## src/rtl/qam_frame_ctrl.sv

```systemverilog
// Symbol-framing controller for the 16-QAM modulator: preamble, payload
// nibbles (high first), zero guard, with a per-frame byte limit.
//
// state    | meaning
// ---------+------------------------------------------------------------
// ST_IDLE  | waiting for a byte; first preamble symbol loaded on exit
// ST_PRE   | loading the remaining preamble symbols
// ST_HI    | accepting a byte and loading its high nibble
// ST_LO    | loading the latched low nibble; decide end of payload
// ST_GUARD | loading zero guard symbols, then waiting for the last to drain
//
// frame_done/frame_trunc are registered: they pulse in the cycle after the
// edge on which the final symbol of the frame transfers, the same edge that
// advances frame_cnt.
module qam_frame_ctrl #(
   parameter int                PREAMBLE_LEN = 8,
   parameter int                GUARD_LEN    = 4,
   parameter int                MAX_BYTES    = 64,
   parameter logic signed [3:0] PRE_A        = 4'sh5,
   parameter logic signed [3:0] PRE_B        = -4'sh6
) (
   input  logic              axi_clk,
   input  logic              axi_rstn,
   input  logic              s_valid,
   input  logic [7:0]        s_data,
   input  logic              s_last,
   output logic              s_ready,
   output logic              sym_valid,
   output logic signed [3:0] sym_data,
   input  logic              sym_ready,
   output logic              busy,
   output logic              frame_done,
   output logic              frame_trunc,
   output logic [15:0]       frame_cnt
);

   localparam logic [7:0]  PRE_LAST = 8'(PREAMBLE_LEN - 1);
   localparam logic [7:0]  GUARD_N  = 8'(GUARD_LEN);
   localparam logic [15:0] MAX_N    = 16'(MAX_BYTES);

   typedef enum logic [2:0] {
      ST_IDLE,
      ST_PRE,
      ST_HI,
      ST_LO,
      ST_GUARD
   } state_t;

   state_t            state, state_nxt;
   logic              sym_valid_nxt;
   logic signed [3:0] sym_data_nxt;
   logic [7:0]        pre_cnt, pre_cnt_nxt;
   logic [15:0]       byte_cnt, byte_cnt_nxt;
   logic [7:0]        guard_cnt, guard_cnt_nxt;
   logic [3:0]        lo_nib, lo_nib_nxt;
   logic              last_q, last_nxt;
   logic              trunc_q, trunc_nxt;
   logic [15:0]       frame_cnt_nxt;
   logic              done_nxt;
   logic              trunc_pulse_nxt;
   logic              load;
   logic              xfer;

   // The output register may take a new symbol when empty or being drained.
   assign load = !sym_valid || sym_ready;
   assign xfer = sym_valid && sym_ready;
   assign busy = (state != ST_IDLE);

   // State and datapath registers with synchronous active-low reset.
   always_ff @(posedge axi_clk) begin
      if (!axi_rstn) begin
         state       <= ST_IDLE;
         sym_valid   <= 1'b0;
         sym_data    <= 4'sd0;
         pre_cnt     <= '0;
         byte_cnt    <= '0;
         guard_cnt   <= '0;
         lo_nib      <= '0;
         last_q      <= 1'b0;
         trunc_q     <= 1'b0;
         frame_cnt   <= '0;
         frame_done  <= 1'b0;
         frame_trunc <= 1'b0;
      end else begin
         state       <= state_nxt;
         sym_valid   <= sym_valid_nxt;
         sym_data    <= sym_data_nxt;
         pre_cnt     <= pre_cnt_nxt;
         byte_cnt    <= byte_cnt_nxt;
         guard_cnt   <= guard_cnt_nxt;
         lo_nib      <= lo_nib_nxt;
         last_q      <= last_nxt;
         trunc_q     <= trunc_nxt;
         frame_cnt   <= frame_cnt_nxt;
         frame_done  <= done_nxt;
         frame_trunc <= trunc_pulse_nxt;
      end
   end

   // Next-state, symbol selection and counter updates.
   always_comb begin
      state_nxt       = state;
      sym_valid_nxt   = sym_valid;
      sym_data_nxt    = sym_data;
      pre_cnt_nxt     = pre_cnt;
      byte_cnt_nxt    = byte_cnt;
      guard_cnt_nxt   = guard_cnt;
      lo_nib_nxt      = lo_nib;
      last_nxt        = last_q;
      trunc_nxt       = trunc_q;
      frame_cnt_nxt   = frame_cnt;
      done_nxt        = 1'b0;
      trunc_pulse_nxt = 1'b0;
      s_ready         = 1'b0;

      case (state)
         ST_IDLE: begin
            if (s_valid && load) begin
               sym_valid_nxt = 1'b1;
               sym_data_nxt  = PRE_A;
               pre_cnt_nxt   = 8'd1;
               state_nxt     = (PREAMBLE_LEN == 1) ? ST_HI : ST_PRE;
            end else if (load) begin
               sym_valid_nxt = 1'b0;
            end
         end

         ST_PRE: begin
            if (load) begin
               sym_valid_nxt = 1'b1;
               sym_data_nxt  = pre_cnt[0] ? PRE_B : PRE_A;
               pre_cnt_nxt   = pre_cnt + 8'd1;
               if (pre_cnt == PRE_LAST) begin
                  state_nxt = ST_HI;
               end
            end
         end

         ST_HI: begin
            s_ready = load;
            if (load) begin
               if (s_valid) begin
                  sym_valid_nxt = 1'b1;
                  sym_data_nxt  = s_data[7:4];
                  lo_nib_nxt    = s_data[3:0];
                  last_nxt      = s_last;
                  byte_cnt_nxt  = byte_cnt + 16'd1;
                  state_nxt     = ST_LO;
               end else begin
                  // Source underrun: leave a gap rather than stall the frame.
                  sym_valid_nxt = 1'b0;
               end
            end
         end

         ST_LO: begin
            if (load) begin
               sym_valid_nxt = 1'b1;
               sym_data_nxt  = lo_nib;
               if (last_q || (byte_cnt == MAX_N)) begin
                  guard_cnt_nxt = '0;
                  trunc_nxt     = !last_q;
                  state_nxt     = ST_GUARD;
               end else begin
                  state_nxt = ST_HI;
               end
            end
         end

         ST_GUARD: begin
            // With GUARD_LEN == 0 this state only waits for the low nibble.
            if (guard_cnt != GUARD_N) begin
               if (load) begin
                  sym_valid_nxt = 1'b1;
                  sym_data_nxt  = 4'sd0;
                  guard_cnt_nxt = guard_cnt + 8'd1;
               end
            end else if (xfer) begin
               sym_valid_nxt   = 1'b0;
               done_nxt        = 1'b1;
               trunc_pulse_nxt = trunc_q;
               frame_cnt_nxt   = frame_cnt + 16'd1;
               byte_cnt_nxt    = '0;
               trunc_nxt       = 1'b0;
               last_nxt        = 1'b0;
               state_nxt       = ST_IDLE;
            end
         end

         default: state_nxt = ST_IDLE;
      endcase
   end

endmodule
```

## config.mk

```make
export PLATFORM = ihp-sg13g2
export DESIGN_NAME = qam_frame_ctrl
export DESIGN_NICKNAME = d
export VERILOG_FILES = /design/src/rtl/qam_frame_ctrl.sv
export SDC_FILE = /design/constraint.sdc
export NUM_CORES = 1
export LEC_CHECK = 0
export BUFFER_PORTS_ARGS = -buffer_cell sg13g2_buf_2
export CAP_MARGIN = 20
export CORE_MARGIN = 20
export CORE_UTILIZATION = 30
export DETAILED_ROUTE_END_ITERATION = 10
export MAX_ROUTING_LAYER = Metal4
export SYNTH_ARGS = -nofsm -noshare
export SYNTH_HDL_FRONTEND = slang
export SYNTH_SLANG_ARGS = --single-unit
```

## constraint.sdc

```tcl
create_clock -name axi_clk -period 1.75 [get_ports axi_clk]
set_clock_uncertainty 0.2 [all_clocks]
set_input_delay 0.0875 -clock axi_clk [delete_from_list [all_inputs] [get_ports axi_clk]]
set_output_delay 0.0875 -clock axi_clk [all_outputs]
set_load 0.005 [all_outputs]
```

==> results.cfg, run 1 <==
[global_route]
grt_pass1_wl_um = 19200
grt_overflow = 0
first_global_vias = 3156
grt_antenna_before_repair = 0
grt_start_max_net_pins = 17
grt_usage = 0.0667

[placed_design]
placed_cell_area_mm2 = 0.00723
place_ws_ns = 0.0339
place_inst = 511
routabilityCongestion = 0.565
port_buffers = 37
place_hpwl_um = 8980

[yosys]
synth_cell_types = 33
synth_area_mm2 = 0.00636
syn_avg_cell_area_um2 = 16.0
yosys_warnings = 1
ys.flop_type = dfrbpq_1
seq_area_frac_synth = 0.493
synth-seq-cells = 64
syn_inst = 397

[critical_path]
critPathTopFamily = simple AND/OR/NAND/NOR gates
slowest_stage = dfrbpq_2
r2r-start = guard_cnt[6]
slowest_delay_ns = 0.20
cp_num_buf_inv = 3
crit_type = reg -> reg
r2r_cells = 9
reg2reg_slack_ns = 0.11
crit_fanout = 7
rr_endpoint = frame_cnt[10]
crit_chain = nor4_2 > nand4_1 > buf_4 > nor3_2 > nand4_1 > buf_4 > buf_2 > or3_1 > a21oi_1
cp_data_arrival_time_ns = 1.60
startpoint_type = flop
worstSetupPathDepth = 9
crit_start = guard_cnt[6]
crit_required_ns = 1.71
endpoint = frame_cnt[10]
cp-end-kind = flop

[power_and_ir_drop]
p_per_area_mw_per_mm2 = 493
ir_drop_uv = 10400
p_leak_nw = 800

[route]
antenna_left = 0
routedWlPerCell_um = 21.6
drt-initial-drc-count = 161
via_count = 3134
dr.pass1.iters = 4
avgViaCountPerCell = 5.73
drc_errors = 0
drt-total-wl_um = 11800

[run]
maxCapViolCount = 0

[sta]
setup_viol = 0
relSlewSlack = 0.897
rsz0062_at_grt = no
worst_pin_slew_ns = 0.259
drv_fanout = 1
period_needed_ns = 1.64
slew_violations = 0
period_share = 0.936
setup_ws_ns = 0.112
fmax_mhz = 610
fin_tns_setup_ns = 0
hold_violations = 0

[die]
pin_count = 38
tapCellCount = 0
rows = 37
die-height_um = 186
coreArea_mm2 = 0.0203
dieArea_mm2 = 0.0345
die_x_um = 186
start_util = 0.313

[clock_tree]
cts_made_buffers = 17
htree_levels = 4
clockBufferDepth = 2
tritoncts = built
path_clk_slew_ns = 0.03
cts_sinks = 64
clkLatencyLatePin_ns = 0.29
clock-root-buffer = buf_8

[layout]
finalInstanceArea_mm2 = 0.00824
areaGrowthSynthToFinish_pct = 29.4
drive_gt1_frac = 0.124
num_antenna_cells = 0
finalNonFillerCells = 547
final_nets = 562

[run_status]
violations = max-fanout violations
outcome = finished with violations

[min_path]
hp-class = in -> reg
## layout by cell type, fill, tap and decap left out, types with 12 or more instances in the layout
cell type  instances
xnor2_1           14
and2_1            12
o21ai_1           32
nand4_1           15
buf_16            16
xor2_1            12
nor2_1            56
nand2_1           28
dfrbpq_1          63
inv_1             12
buf_1             36
a21oi_1           25
nand3_1           21
tiehi             64
buf_2             39
## registers in the layout, summed over array words and instances, names as in the netlist
name / cells
frame_trunc: 1
frame_cnt: 16
byte_cnt: 16
guard_cnt: 8
trunc_q: 1
lo_nib: 4
last_q: 1
frame_done: 1
sym_valid: 1
pre_cnt: 8
state: 3
sym_data: 4
## per-stage QoR
step            util  hold slack, ns  power (mW)
3_5_place_dp   0.355          0.0718        2.19
4_1_cts        0.400          0.0273        4.09
6_report       0.405          0.0163        4.06
5_1_grt        0.405          0.0265        4.18
3_3_place_gp   0.355          0.0660        2.19
2_1_floorplan      -        -0.00674        2.14
## worst reg2reg max path: stages (launching register included)
cell	delay (ns)
dfrbpq_2	0.20
nor4_2	0.18
nand4_1	0.17
buf_4	0.12
nor3_2	0.09
nand4_1	0.11
buf_4	0.12
buf_2	0.11
or3_1	0.14
a21oi_1	0.07
## cell families (layout without fill, tap and decap cells)
| family | count (synthesis) | in the layout | share of synthesized area |
|---|---|---|---|
| compound gates | 74 | 74 | 0.112 |
| xor+xnor | 26 | 26 | 0.0593 |
| buf+inv | 30 | 117 | 0.0371 |
| flops | 64 | 64 | 0.493 |
| mux | 4 | 4 | 0.0114 |
| other cells | 1 | 64 | 0.00114 |
| simple gates | 198 | 198 | 0.287 |
## worst min-delay path by stage
stage               from         end  depth (start not counted)
3_3_place_gp   s_data[2]   lo_nib[2]                          3
5_1_grt        sym_ready  frame_done                          5
4_1_cts        sym_ready     trunc_q                          5
3_5_place_dp   s_data[2]   lo_nib[2]                          3
2_1_floorplan  s_data[0]   lo_nib[0]                          2
6_report       sym_ready  frame_done                          5
## timing repair
item / 4_1_cts / 5_1_grt
hold buffers: 10 / 0
endpoints found under the hold margin: 24 / 0
gates resized for setup: 0 / 6
setup buffers: 0 / 9
setup endpoints to repair: 0 / 14
## synthesized netlist by cell type, types with 2 or more instances
cell       n  share of area
or3_2      3         0.0068
nor2b_1    7          0.010
buf_4      3         0.0068
nand2b_1   5         0.0071
mux2_1     4          0.011
or2_1      3         0.0043
a21oi_1   25          0.036
nand2_1   28          0.032
xor2_1    12          0.027
o21ai_1   32          0.046
nand4_1   15          0.026
and3_1     6          0.012
a21o_1     6          0.012
inv_1     12          0.010
a22oi_1   11          0.019
nand3_1   21          0.030
nand3b_1   4         0.0080
xnor2_1   14          0.032
buf_1     13          0.015
dfrbpq_1  64           0.49
nor3_1    12          0.017
or4_1      2         0.0046
nor2_1    57          0.065
nor4_1     7          0.012
or3_1      8          0.016
and2_1    12          0.017
and4_1     5          0.011
## per-layer routing
metal	wire [um]	vias up	global-route usage
Metal5	0	-	-
Metal4	347	0	0
Metal3	4850	67	0.0724
Metal2	6650	1391	0.126
Metal1	-	1676	-
## area by class of cell
cell class,instances,area [um2]
Clock buffer,17,749
Sequential cell,64,3140
Multi-Input combinational cell,302,3000
Timing Repair Buffer,88,822
Tie cell,64,464
Inverter,12,65.3
Fill cell,1262,12100
## power by group
part / internal (mW) / switching [mW]
clock: 1.36 / 0.504
combinational: 0.0738 / 0.100
sequential: 2.00 / 0.0137
total: 3.44 / 0.618
Note: power is estimated with default switching activity, not from simulation.
==> inputs of run 2 (changes only) <==
Settings changed: BUFFER_PORTS_ARGS -buffer_cell sg13g2_buf_2 to not set, DONT_BUFFER_PORTS set to 1.
==> results.cfg, run 2 (synthesis gave the netlist of run 1 again) <==
[die]
pin_count = 38
coreArea_mm2 = 0.0203
dieArea_mm2 = 0.0345
rows = 37
start_util = 0.313
tapCellCount = 0
die-height_um = 186
die_x_um = 186

[critical_path]
crit_fanout = 7
rr_endpoint = guard_cnt[4]
critPathTopFamily = simple AND/OR/NAND/NOR gates
cp_data_arrival_time_ns = 1.62
startpoint_type = flop
endpoint = guard_cnt[4]
worstSetupPathDepth = 7
slowest_stage = nand4_1
r2r-start = byte_cnt[2]
r2r_cells = 7
crit_chain = nor4_1 > nand4_1 > nor2_1 > nor2_1 > o21ai_1 > buf_1 > a21oi_1
reg2reg_slack_ns = 0.1
crit_type = reg -> reg
cpMostUsedCell = nor2_1
slowest_delay_ns = 0.24
crit_start = byte_cnt[2]
crit_required_ns = 1.71
cp_num_buf_inv = 1
cp-end-kind = flop

[sta]
period_needed_ns = 1.65
setup_ws_ns = 0.0984
setup_viol = 0
worst_pin_slew_ns = 0.276
hold_violations = 0
drv_fanout = 1
slew_violations = 0
period_share = 0.944
fmax_mhz = 605
relSlewSlack = 0.890

[clock_tree]
htree_levels = 4
clkLatencyLatePin_ns = 0.29
tritoncts = built
cts_sinks = 64
clock-root-buffer = buf_8
clockBufferDepth = 2
cts_made_buffers = 17
path_clk_slew_ns = 0.03

[layout]
num_antenna_cells = 0
areaGrowthSynthToFinish_pct = 23.7
final_nets = 522
finalNonFillerCells = 507
finalInstanceArea_mm2 = 0.00787
reg_top3 = byte_cnt x16, frame_cnt x16
final_cell_mix = 64 x dfrbpq_1, 64 x tiehi, 56 x nor2_1
drive_gt1_frac = 0.0552

[power_and_ir_drop]
p_per_area_mw_per_mm2 = 515
p_leak_nw = 818
ir_drop_uv = 13400
power_mw = 4.05

[min_path]
hp-class = in -> reg
hold_start = s_valid

[run]
maxCapViolCount = 0

[run_status]
violations = max-fanout violations
outcome = finished with violations

[global_route]
first_global_vias = 2924
grt_antenna_before_repair = 0
grt_overflow = 0
grt_usage = 0.0652
grt_pass1_wl_um = 18400
grt_start_max_net_pins = 17

[placed_design]
placed_cell_area_mm2 = 0.00690
place_inst = 476
place_hpwl_um = 8900
port_buffers = 0
place_ws_ns = 0.0410
routabilityCongestion = 0.567

[route]
via_count = 2963
antenna_left = 0
avgViaCountPerCell = 5.84
drc_errors = 0
drt-total-wl_um = 11800
drt-initial-drc-count = 138
routedWlPerCell_um = 23.2
dr.pass1.iters = 4
==> run 2: how the worst min path moves through the flow <==
stage	slack [ns]	to	cells after the start
after floorplan	-0.007	lo_nib[0]	2
after global placement	-0.02	frame_cnt[14]	1
after detailed placement	-0.02	frame_cnt[14]	1
after CTS	0.02	frame_cnt[4]	6
after global routing	0.01	byte_cnt[14]	6
final	0.01	byte_cnt[11]	6
==> run 2: cell type report <==
type / count / area, um2
tie: 64 / 464
inverter: 12 / 65.3
timing repair buffer: 48 / 463
multi-input combinational: 302 / 3000
fill: 1284 / 12500
clock buffer: 17 / 749
sequential: 64 / 3140
==> run 2: stage by stage <==
step / hold slack [ns] / TNS, ns / utilization
6_report: 0.0132 / 0 / 0.387
5_1_grt: 0.0114 / -0.0903 / 0.387
4_1_cts: 0.0239 / 0 / 0.386
3_5_place_dp: -0.0155 / 0 / 0.339
3_3_place_gp: -0.0169 / 0 / 0.339
2_1_floorplan: -0.00674 / 0 / -
==> run 2: worst reg2reg max path, stage by stage, from the launching register on <==
cell and delay (ns):
dfrbpq_1 0.23, nor4_1 0.20, nand4_1 0.24, nor2_1 0.21, nor2_1 0.09, o21ai_1 0.11, buf_1 0.18, a21oi_1 0.07
==> run 2: repair_timing <==
action | in CTS | in global routing
hold endpoints to repair | 58 | 0
setup endpoints to repair | 0 | 16
resized for setup | 0 | 3
hold buffers | 12 | 0
setup buffers | 0 | 1
==> run 2: report_power, final <==
part / internal, mW / switching, mW / total, mW
Clock: 1.36 / 0.511 / 1.88
Sequential: 2.00 / 0.0136 / 2.02
Combinational: 0.0631 / 0.0950 / 0.158
Total: 3.43 / 0.620 / 4.05
==> run 2: layer usage <==
metal | wire length [um] | track usage | vias to the layer above
Metal1 | - | - | 1601
Metal2 | 6660 | 0.123 | 1299
Metal3 | 4830 | 0.0708 | 63
Metal4 | 287 | 0 | 0
Metal5 | 0 | - | -
==> inputs of run 3 (changes only) <==
Settings changed: CORE_MARGIN 20 to 25.
==> results.cfg, run 3 (synthesis gave the netlist of run 1 again) <==
[layout]
fillers = 1321
areaGrowthSynthToFinish_pct = 23.3
final_nets = 518
num_antenna_cells = 0
area.sequential_mm2 = 0.00314
drive_gt1_frac = 0.0577
reg_top3 = byte_cnt x16, frame_cnt x16
final_cell_mix = 64 x dfrbpq_1, 64 x tiehi, 57 x nor2_1
multiInputGateArea_mm2 = 0.00300

[global_route]
grt_usage = 0.0591
grt_pass1_wl_um = 18700
grt_overflow = 0
first_global_vias = 3016
grt_start_max_net_pins = 17
grt_antenna_before_repair = 0

[min_path]
hp-class = in -> reg
hold_depth = 4
hold_path_end = lo_nib[1]
hold_start = s_valid

[die]
start_util = 0.306
die_x_um = 196
dieArea_mm2 = 0.0383
rows = 38
tapCellCount = 0
pin_count = 38
coreArea_mm2 = 0.0208
die-height_um = 196

[power_and_ir_drop]
p_clk_frac = 0.464
switchingPower_mw = 0.627
intPower_mw = 3.43
p_leak_nw = 850
pwr-share-comb = 0.038
pwr-share-seq = 0.497
ir_drop_uv = 9860
p_per_area_mw_per_mm2 = 517
power.share.switching = 0.154

[route]
metal4RoutedLength_um = 541
dr.max_layer_used = Metal4
dr_wl_metal3_um = 4250
antenna_left = 0
drc_errors = 0
drt-total-wl_um = 11800
avgViaCountPerCell = 6.00
routedWlPerCell_um = 23.4
drt-metal2-wl_um = 6980
drt-initial-drc-count = 93
via_count = 3017
dr.pass1.iters = 4

[placed_design]
routabilityCongestion = 0.559
port_buffers = 0
place_hpwl_um = 8960

[sta]
worst_pin_slew_ns = 0.295
setup_viol = 0
slew_violations = 0
fmax_mhz = 615
relSlewSlack = 0.882
period_needed_ns = 1.63
fin_tns_setup_ns = 0
rsz0062_at_grt = no
period_share = 0.929
hold_violations = 0
drv_fanout = 1
holdWs_ns = 0.0225

[critical_path]
cp-end-kind = flop
cp_data_arrival_time_ns = 1.59
crit_fanout = 8
reg2reg_slack_ns = 0.12
r2r_cells = 7
crit_type = reg -> reg
slowest_delay_ns = 0.25
cp_num_buf_inv = 2
crit_chain = buf_1 > nand4_1 > nor3_2 > nand4_1 > buf_2 > or3_1 > a21oi_1
crit_required_ns = 1.72
cpMostUsedCell = nand4_1
r2r-start = state[2]
startpoint_type = flop
critPathTopFamily = simple AND/OR/NAND/NOR gates
rr_endpoint = frame_cnt[8]
slowest_stage = dfrbpq_1

[clock_tree]
htree_levels = 4
clkLatencyLatePin_ns = 0.30
path_clk_slew_ns = 0.03
clock-root-buffer = buf_8
cts_sinks = 64
clockBufferDepth = 2
cts_made_buffers = 17
tritoncts = built

[run]
maxCapViolCount = 0

[run_status]
outcome = finished with violations
violations = max-fanout violations
run 3: cell types whose count changed in the layout (fill, tap and decap cells not counted), sizes merged:
| cell | before | now |
|---|---|---|
| buf | 53 | 49 |
run 3: area by class of cell:
type / count / share of cell area
Sequential cell: 64 / 0.399
Multi-Input combinational cell: 302 / 0.382
Clock buffer: 17 / 0.0954
Tie cell: 64 / 0.0592
Timing Repair Buffer: 44 / 0.0559
Inverter: 12 / 0.00832
run 3: power groups by stage:
stage / clock, mW / sequential, mW / combinational [mW]
2_1_floorplan: 0 / 2.03 / 0.114
3_3_place_gp: 0 / 2.04 / 0.130
3_5_place_dp: 0 / 2.04 / 0.134
4_1_cts: 1.92 / 2.02 / 0.153
5_1_grt: 1.98 / 2.02 / 0.175
6_report: 1.88 / 2.02 / 0.156
run 3: layer usage:
| metal | track usage | vias to the layer above |
|---|---|---|
| Metal5 | - | - |
| Metal4 | 0.00194 | 0 |
| Metal2 | 0.121 | 1354 |
| Metal3 | 0.0556 | 71 |
| Metal1 | - | 1592 |
run 3: per-stage QoR:
| step | setup slack [ns] | instances | utilization | total power [mW] | area [um2] |
|---|---|---|---|---|---|
| floorplan | 0.249 | 460 | - | 2.14 | 6820 |
| global placement | 0.0523 | 470 | 0.329 | 2.17 | 6850 |
| detailed placement | 0.00499 | 470 | 0.329 | 2.17 | 6850 |
| CTS | 0.0524 | 500 | 0.375 | 4.09 | 7810 |
| global route | 0.0168 | 503 | 0.377 | 4.18 | 7850 |
| finish | 0.123 | 503 | 0.377 | 4.06 | 7850 |
run 3: how the worst max path moves through the flow:
stage | start | to | slack (ns) | depth (start not counted)
after floorplan | guard_cnt[2] | frame_cnt[10] | 0.25 | 8
after global placement | guard_cnt[0] | frame_cnt[10] | 0.05 | 7
after detailed placement | guard_cnt[0] | frame_cnt[8] | 0.005 | 7
after CTS | guard_cnt[0] | frame_cnt[8] | 0.05 | 8
after global routing | state[2] | frame_cnt[13] | 0.02 | 7
final | state[2] | frame_cnt[8] | 0.12 | 7
run 3: what timing repair did:
item                                    4_1_cts  5_1_grt
hold buffers                                 12        0
setup buffers                                 1        2
endpoints found under the hold margin        60        0
pin swaps                                     1        3
endpoints found under the setup margin        2       16
resized for setup                             0        5
run 3: worst min-delay path, delay by kind of cell:
family,cells,cell delay (ns)
buffers and inverters,1,0.16
AND/OR/NAND/NOR,2,0.13
AO/OA/AOI/OAI,1,0.07
